File: src/rtl/snn_uart_loader.sv
// UART-to-SNN front end: unpacks a streamed image into the 1-bit input RAM,
// runs snn_core, then reports the digit over UART and on the LEDs.
module snn_uart_loader #(
    parameter int IMG_BITS = 784,
    parameter int ADDR_W   = 10,
    parameter bit TX_ASCII = 1'b1
) (
    input  logic              clk,
    input  logic              rst,
    input  logic              rx_rdy,
    input  logic [7:0]        rx_data,
    input  logic              tx_rdy,
    output logic              tx_start,
    output logic [7:0]        tx_data,
    output logic              ram_we,
    output logic [ADDR_W-1:0] ram_addr,
    output logic              ram_data,
    output logic              snn_start,
    input  logic              snn_done,
    input  logic [3:0]        snn_digit,
    output logic [7:0]        led
);

    localparam int NBYTES = (IMG_BITS + 7) / 8;
    localparam int LAST   = IMG_BITS - 8 * (NBYTES - 1);

    // First pixel of the final (possibly short) byte, and the very last pixel.
    localparam logic [ADDR_W-1:0] LAST_BASE = ADDR_W'(IMG_BITS - LAST);
    localparam logic [ADDR_W-1:0] LAST_PIX  = ADDR_W'(IMG_BITS - 1);
    localparam logic [2:0]        LAST_CNT  = 3'(LAST - 1);

    typedef enum logic [2:0] {
        RX_WAIT,
        UNPACK,
        START,
        WAIT_DONE,
        SEND
    } state_t;

    state_t            state, state_nx;
    logic [ADDR_W-1:0] pix;
    logic [7:0]        sh;
    logic [2:0]        bits_left;
    logic [3:0]        last_digit;
    logic              overrun;

    always_comb begin
        // NOTE: every output of this block gets a default first, so no path leaves it unassigned and no latch is inferred.
        state_nx  = state;
        ram_we    = 1'b0;
        snn_start = 1'b0;
        tx_start  = 1'b0;
        case (state)
            RX_WAIT: begin
                if (rx_rdy) state_nx = UNPACK;
            end
            UNPACK: begin
                ram_we = 1'b1;
                if (bits_left == 3'd0) state_nx = (pix == LAST_PIX) ? START : RX_WAIT;
            end
            START: begin
                snn_start = 1'b1;
                state_nx  = WAIT_DONE;
            end
            WAIT_DONE: begin
                if (snn_done) state_nx = SEND;
            end
            SEND: begin
                if (tx_rdy) begin
                    tx_start = 1'b1;
                    state_nx = RX_WAIT;
                end
            end
            default: state_nx = RX_WAIT;
        endcase
    end

    // Address and data come straight from reset registers, so they never go X.
    assign ram_addr = pix;
    assign ram_data = sh[0];
    assign led      = {overrun, (state != RX_WAIT), 2'b00, last_digit};

    always_ff @(posedge clk) begin
        // NOTE: state registers use non-blocking assignment so every flop samples pre-edge values.
        if (rst) begin
            state      <= RX_WAIT;
            pix        <= '0;
            sh         <= '0;
            bits_left  <= '0;
            last_digit <= '0;
            tx_data    <= '0;
            overrun    <= 1'b0;
        end else begin
            state <= state_nx;
            if (rx_rdy && (state != RX_WAIT)) overrun <= 1'b1;
            case (state)
                RX_WAIT: begin
                    if (rx_rdy) begin
                        sh        <= rx_data;
                        bits_left <= (pix == LAST_BASE) ? LAST_CNT : 3'd7;
                    end
                end
                UNPACK: begin
                    sh        <= {1'b0, sh[7:1]};
                    pix       <= pix + ADDR_W'(1);
                    bits_left <= bits_left - 3'd1;
                end
                START: begin
                    pix <= '0;
                end
                WAIT_DONE: begin
                    if (snn_done) begin
                        last_digit <= snn_digit;
                        tx_data    <= TX_ASCII ? (8'h30 + {4'h0, snn_digit}) : {4'h0, snn_digit};
                    end
                end
                default: ;
            endcase
        end
    end

endmodule

File: config.mk
export PLATFORM = ihp-sg13g2
export DESIGN_NAME = snn_uart_loader
export DESIGN_NICKNAME = d
export VERILOG_FILES = /design/src/rtl/snn_uart_loader.sv
export SDC_FILE = /design/constraint.sdc
export NUM_CORES = 1
export LEC_CHECK = 0
export ABC_AREA = 1
export BUFFER_PORTS_ARGS = -buffer_cell sg13g2_buf_2
export CAP_MARGIN = 40
export CORE_ASPECT_RATIO = 0.8
export CORE_UTILIZATION = 45
export CTS_CLUSTER_SIZE = 5
export DETAILED_ROUTE_END_ITERATION = 6
export PLACE_DENSITY_LB_ADDON = 0.1
export SYNTH_ARGS = -nofsm -noshare
export SYNTH_HDL_FRONTEND = slang
export SYNTH_SLANG_ARGS = --single-unit
File: constraint.sdc
create_clock -name clk -period 1.2 [get_ports clk]
set_input_delay 0.24 -clock clk [delete_from_list [all_inputs] [get_ports clk]]
set_output_delay 0.24 -clock clk [all_outputs]
set_load 0.05 [all_outputs]
Yosys cells after proc, flatten, opt, wreduce, memory -nomap -nowiden
Cells that the tools add are included.
{"block": "word_totals", "output_inout_bits": 30, "inputBits": 17, "ff_bits": 37, "word_cells": 43}
{"block": "op_classes", "mux": 15, "eq_ne": 9, "reduce_logical": 9, "add_sub_neg": 3}
{"cell": "case mux 10 bit (2 select lines)", "count": 1}
{"cell": "case mux 8 bit (2 select lines)", "count": 1}
{"cell": "two-way mux 3 bit", "count": 5}
{"cell": "case mux 3 bit (5 select lines)", "count": 1}
{"cell": "adder 10 x 1 -> 10 bit (second input constant)", "count": 1}
{"cell": "== test 10 bit (second input constant)", "count": 1}
{"cell": "two-way mux 8 bit", "count": 1}
{"cell": "!= test 2 bit (second input constant)", "count": 4}
{"cell": "adder 6 x 4 -> 7 bit (first input constant)", "count": 1}
{"cell": "== test 3 x 2 -> 1 bit (second input constant)", "count": 2}
{"cell": "zero test 3 bit", "count": 2}
{"cell": "case mux 3 bit (2 select lines)", "count": 1}
{"cell": "two-way mux 1 bit", "count": 4}
{"cell": "AND reduction 2 bit", "count": 2}
{"cell": "AND reduction 4 bit", "count": 1}
{"cell": "nonzero test 2 bit", "count": 2}
{"cell": "== test 3 x 1 -> 1 bit (second input constant)", "count": 1}
{"cell": "== test 3 bit (second input constant)", "count": 1}
{"cell": "nonzero test 3 bit", "count": 1}
{"cell": "subtractor 3 x 1 -> 3 bit (second input constant)", "count": 1}
{"cell": "two-way mux 2 bit", "count": 1}
{"cell": "logical AND 1 bit", "count": 1}

Logic depth before layout (Yosys ltp)
Gate-level depths: netlist of the first run.
{"block": "depth", "ltp_word": 4, "depth_mapped": 8, "ltp_nobuf": 8}

Worst setup path after synthesis of the first run
OpenSTA, ideal clock, no wires.
{"block": "synth_timing", "path_type": "flip-flop to flip-flop", "from": "register state[0]", "to": "register pix[9] (netlist: ram_addr[9])", "t_required_ns": 1.080, "synth_period_minus_slack_ns": 1.194, "setup_ns": 0.120, "setup_slack_ns": 0.006, "n_path_buf": 0, "t_arrival_ns": 1.075, "path_stages_with_launch": 8, "cell_sequence": "dfrbpq_1 -> inv_4 -> nor3_2 -> nand2_2 -> nor2_2 -> nand3_1 -> nand2_1 -> nor2b_2"}
{"block": "synth_between", "elab_chain_cells": 2, "word_cells_on_any_way": 4, "classes_between": "eq/ne (2); mux (1); reduce/logical (1)"}
{"element": "from (decl)", "line": "40", "source": "state_t state, state_nx;"}
{"element": "from (signal assigned)", "line": "94", "source": "state <= state_nx;"}
{"element": "== test 3 x 2 -> 1 bit or == test 3 x 1 -> 1 bit (tied branches)", "line": "96", "source": "case (state)"}
{"element": "case mux 10 bit (2 select lines) or nonzero test 2 bit (tied branches)"}
{"element": "to (signal assigned)", "line": "105", "source": "pix <= pix + ADDR_W'(1);"}
{"element": "to (decl)", "line": "41", "source": "logic [ADDR_W-1:0] pix;"}
Several ways; a longest one is shown, not always the timed one.
A chain may end at the register's enable or synchronous reset.

Worst setup path in the final report of the first run
{"block": "layout_timing", "from": "register state[2]", "to": "output snn_start"}
{"block": "layout_between", "elab_chain_cells": 2}
{"element": "== test 3 x 2 -> 1 bit", "line": "53", "source": "case (state)"}
{"element": "two-way mux 1 bit", "line": "53"}
{"element": "to (decl)", "line": "18", "source": "output logic snn_start,"}
No other way between the ends.

==> results of run 1 <==
-- cell type report --
class,count,share of cell area
flip-flops and latches,30,0.416
clock inverters,2,0.00308
repair buffers,54,0.133
clock buffers,9,0.0369
tie cells,34,0.0698
multi-input cells,123,0.298
inverters,27,0.0436
-- Yosys cell counts --
master,number
dfrbpq_1,30
nor2_1,29
a21oi_1,28
inv_1,25
nand2_1,20
o21ai_1,15
buf_1,12
nor3_1,12
nand3_1,5
nor2b_1,4
nand2_2,2
nand4_1,2
nor2_2,2
and2_1,1
and3_1,1
buf_2,1
buf_8,1
inv_2,1
inv_4,1
nor2b_2,1
nor3_2,1
tiehi,1
tielo,1
-- worst reg2reg max path, delay by kind of cell, from the launching register on --
| kind | cells | stage delay (ps) |
|---|---|---|
| AND/OR/NAND/NOR | 6 | 640 |
| buffers and inverters | 1 | 40 |
| flip-flops | 1 | 240 |
-- state kept, by name (all words and copies together), names as in the netlist --
name	cells
state	3
overrun	1
bits_left	3
tx_data	2
ram_addr	10
sh	8
last_digit	3
-- report_power, final --
| part | internal (mW) | switching (mW) |
|---|---|---|
| logic | 0.0627 | 0.127 |
| clock network | 0.278 | 0.232 |
| registers | 1.41 | 0.0224 |
-- layout by cell type, fill, tap and decap left out --
master / n
dfrbpq_1: 29
buf_1: 11
nor2b_1: 4
nor3_1: 12
and2_1: 1
tielo: 4
inv_2: 1
nor2_2: 2
nor2b_2: 1
nand3_1: 5
o21ai_1: 15
inv_4: 1
tiehi: 30
nand4_1: 2
inv_1: 27
a21oi_1: 28
nor3_2: 1
buf_4: 9
buf_2: 43
dfrbpq_2: 1
and3_1: 1
nand2_2: 2
nand2_1: 20
nor2_1: 29
-- what timing repair did --
action	CTS	global route
endpoints found under the setup margin	0	4
setup buffers	0	2
gates resized for setup	0	1
endpoints found under the hold margin	0	0
-- worst paths after layout --
check	to	slack, ps
setup / recovery	snn_start	120
hold / removal	sh[7]$_SDFFE_PP0P_	180
setup reg to reg	ram_addr[9]$_SDFFE_PP0P_	170
hold reg to reg	overrun$_SDFFE_PP0P_	280
-- kinds of logic (layout without fill, tap and decap cells) --
family                 after synthesis  count (layout)  synth area share
flip-flops                          30              30             0.523
AND/OR/NAND/NOR                     80              80             0.236
AO/OA/AOI/OAI                       43              43             0.139
buffers and inverters               41              92            0.0975
other                                2              34           0.00516
-- per-layer routing --
layer   GRT usage  up-vias  share of wire
Metal5          0        -              0
Metal4          0        0         0.0036
Metal3     0.0936        6           0.47
Metal2      0.148      538           0.53
Metal1          -      777              -
-- metrics by stage --
step | instances | power [mW]
after floorplan | 228 | 1.57
after global placement | 266 | 1.62
after detailed placement | 266 | 1.63
after CTS | 277 | 2.14
after global routing | 279 | 2.22
final | 279 | 2.13
==> impl_metrics.json, run 1 <==
{
  "status": "complete, no violations",
  "setup_ws_ps": 117,
  "cts_hold_buf": 0,
  "leakagePower_nw": 164,
  "final-seq-area_um2": 1470,
  "vdd_drop_max_mv": 4.69,
  "r2r_cells": 7,
  "fin_util": 0.592,
  "yosys_register_bits": 30,
  "wl_per_cell_um": 18.1,
  "multi_input_area_um2": 1050,
  "ys_top_cells_by_area": "dfrbpq_1, a21oi_1, nor2_1",
  "worst_pin_slew_ps": 167,
  "ctsLongestPathBuffers": 2,
  "placed_cell_area_um2": 3380,
  "max-slew-margin-rel": 0.933,
  "grt_pass1_vias": 1383,
  "hpwlAfterDp_mm": 4.13,
  "start_kind": "register",
  "min_path_cells": 2,
  "drtAntennaViolNets": 0,
  "holdCritPathClass": "input pin to register",
  "grt_util_all_layers": 0.0583,
  "dr_wl_metal4_um": 18,
  "min_from": "rst",
  "synth_top_cell_by_area": "dfrbpq_1",
  "vias_per_cell": 4.73,
  "synth.avg_cell_area_um2": 14.3,
  "start_util": 0.470,
  "area_growth_pct": 25.8,
  "synth_cells": 196,
  "drtIter0Drc": 45,
  "ys_types": 23,
  "cts_root_buf": "buf_4",
  "crit_cells": 4,
  "power.density_nw_per_um2": 602,
  "insertedDiodeCount": 0,
  "setup-violations-final": 0,
  "numCtsBuffers": 9,
  "cts_tree": "done",
  "synth_top_area_frac": 0.523,
  "dieHeight_um": 106,
  "vias": 1321,
  "nWellTaps": 0,
  "holdWs_ps": 185,
  "firstDrtPassIters": 4,
  "cts_sinks": 30,
  "critPathSlowestCell": "dfrbpq_1",
  "dieArea_um2": 13000,
  "antenna_found_initial": 0,
  "core_area_um2": 5980,
  "tns_ps": 0,
  "hold_viol_final": 0,
  "required_ps": 960,
  "rsz0062_at_grt": "no",
  "wl_metal2_mm": 2.67,
  "place_ws_ps": 146,
  "cp_top_family": "flip-flops",
  "wl_metal3_mm": 2.35,
  "grt_max_degree": 9,
  "synth_seq_area_share": 0.523,
  "max_clock_freq_ghz": 0.923,
  "drv_fanout": 0,
  "ios": 47,
  "nNetsFinal": 296,
  "fillers": 351,
  "r2r-start": "state[0]$_SDFFE_PP0P_",
  "startpoint": "state[2]$_SDFFE_PP0P_",
  "ys_warn_count": 1,
  "cp_data_arrival_time_ps": 840,
  "netlist_area_um2": 2810,
  "rows": 18,
  "htreeDepth": 3,
  "port_buffers": 42,
  "drv_cap": 0,
  "cp-end-kind": "output port",
  "fp.dieW_um": 123,
  "period_needed_ps": 1080,
  "path_cells": "nor2_1, nand2_1, inv_1, buf_2",
  "cpPeakStageDelay_ps": 240,
  "grt_pass1_wl_mm": 8.14,
  "clkTransAtPathRegs_ps": 40,
  "path_class": "register to output port",
  "crit_fanout": 6,
  "drive_gt1_frac": 0.219,
  "finalInstanceArea_um2": 3540,
  "drc_errors": 0,
  "slew_viol_final": 0,
  "clock_skew_ps": 2.13,
  "clock_latency_ps": 220,
  "drt-total-wl_mm": 5.04,
  "period_share": 0.903,
  "gr-total-overflow": 0,
  "path_buf_inv": 2,
  "gp_congestion": 0.488
}
No activity file was read; power rests on OpenSTA's default activity.
==> run 2, diff against run 1 <==
--- a/config.mk
+++ b/config.mk
@@ -13,6 +13,7 @@
 export CTS_CLUSTER_SIZE = 5
 export DETAILED_ROUTE_END_ITERATION = 6
 export PLACE_DENSITY_LB_ADDON = 0.1
+export REMOVE_ABC_BUFFERS = 1
 export SYNTH_ARGS = -nofsm -noshare
 export SYNTH_HDL_FRONTEND = slang
 export SYNTH_SLANG_ARGS = --single-unit
==> impl_metrics.json, run 2 (synthesized netlist as in run 1, its figures left out) <==
{
  "postCtsSetupBuffers": 0,
  "dieArea_um2": 13000,
  "port_buffers": 42,
  "drtAntennaViolNets": 0,
  "critPathSlowestCell": "dfrbpq_1",
  "min_from": "rx_data[7]",
  "period_needed_ps": 1090,
  "wl_per_cell_um": 17.6,
  "area_growth_pct": 25.8,
  "r2r-start": "state[2]$_SDFFE_PP0P_",
  "layout_commonest_cell": "buf_2",
  "nNetsFinal": 294,
  "grt_util_all_layers": 0.0562,
  "gp_congestion": 0.534,
  "dr_wl_metal4_um": 42,
  "hold_viol_final": 0,
  "grt_max_degree": 9,
  "max-slew-margin-rel": 0.911,
  "start_kind": "register",
  "drtIter0Drc": 25,
  "cts_tree": "done",
  "drt-total-wl_mm": 4.88,
  "fp.dieW_um": 123,
  "drive_gt1_frac": 0.231,
  "worst_pin_slew_ps": 223,
  "path_class": "register to output port",
  "antenna_found_initial": 0,
  "cp_data_arrival_time_ps": 850,
  "holdCritPathClass": "input pin to register",
  "clkTransAtPathRegs_ps": 40,
  "crit_fanout": 6,
  "vias": 1319,
  "slew_viol_final": 0,
  "leakagePower_nw": 165,
  "power_mw": 2.12,
  "power.density_nw_per_um2": 600,
  "core_area_um2": 5980,
  "tns_ps": 0,
  "fin_util": 0.591,
  "cts_root_buf": "buf_4",
  "max_clock_freq_ghz": 0.921,
  "drv_fanout": 0,
  "numCtsBuffers": 9,
  "nWellTaps": 0,
  "drv_cap": 0,
  "setup-violations-final": 0,
  "startpoint": "state[2]$_SDFFE_PP0P_",
  "wl_metal3_mm": 2.23,
  "status": "complete, no violations",
  "grt_pass1_wl_mm": 8.16,
  "drc_errors": 0,
  "path_cells": "nor3_2, buf_2",
  "rows": 18,
  "start_util": 0.470,
  "gr-total-overflow": 0,
  "cp_top_family": "flip-flops",
  "dieHeight_um": 106,
  "vdd_drop_max_mv": 4.51,
  "required_ps": 960,
  "setup_ws_ps": 114,
  "insertedDiodeCount": 0,
  "cts_hold_buf": 0,
  "place_ws_ps": 147,
  "final_cell_mix": "buf_2, tiehi, dfrbpq_1",
  "ctsLongestPathBuffers": 2,
  "rsz0062_at_grt": "no",
  "cp-end-kind": "output port",
  "vias_per_cell": 4.76,
  "path_buf_inv": 1,
  "clock_latency_ps": 210,
  "wl_metal2_mm": 2.60,
  "clock_skew_ps": 3.03,
  "cpPeakStageDelay_ps": 240,
  "cts_sinks": 30,
  "ios": 47,
  "hpwlAfterDp_mm": 4.02,
  "period_share": 0.905,
  "grt_pass1_vias": 1434,
  "firstDrtPassIters": 4,
  "htreeDepth": 3,
  "largest_reg_flops": 10
}
## run 2: worst min-delay path, cell delays in order
cell,delay [ps]
buf_2,60
nand3_1,40
a21oi_1,50
## run 2: worst paths after layout
kind | end | slack, ps | depth (start not counted)
worst max-delay path | ram_we | 110 | 2
worst min-delay path | sh[7]$_SDFFE_PP0P_ | 210 | 3
worst max register to register | ram_addr[9]$_SDFFE_PP0P_ | 170 | 6
worst min register to register | overrun$_SDFFE_PP0P_ | 280 | 2
## run 2: cell type report
class / count / area [µm²]
clock inverters: 2 / 10.9
repair buffers: 52 / 464
fillers: 346 / 2440
inverters: 27 / 154
multi-input cells: 123 / 1060
flip-flops and latches: 30 / 1470
tie cells: 34 / 247
clock buffers: 9 / 131
## run 2: power by group
part           switching [mW]  total (mW)  internal [mW]
clock network           0.229       0.507          0.278
registers              0.0218        1.43           1.41
logic                   0.124       0.184         0.0604
total                   0.374        2.12           1.74
## run 2: routing by layer
layer,share of wire,GRT usage,up-vias
Metal3,0.46,0.0912,12
Metal5,0,0,-
Metal4,0.0086,0,0
Metal1,-,-,774
Metal2,0.53,0.141,533
## run 2: repair_timing
| item | CTS | global route |
|---|---|---|
| resized for setup | 0 | 3 |
| setup endpoints to repair | 0 | 2 |
| hold endpoints to repair | 0 | 0 |
## run 2: per-stage QoR
step,cells,hold slack [ps],instance area [µm²]
detailed placement,266,275,3380
global placement,266,276,3380
floorplan,214,274,2920
finish,277,206,3530
CTS,277,199,3520
global route,277,197,3530
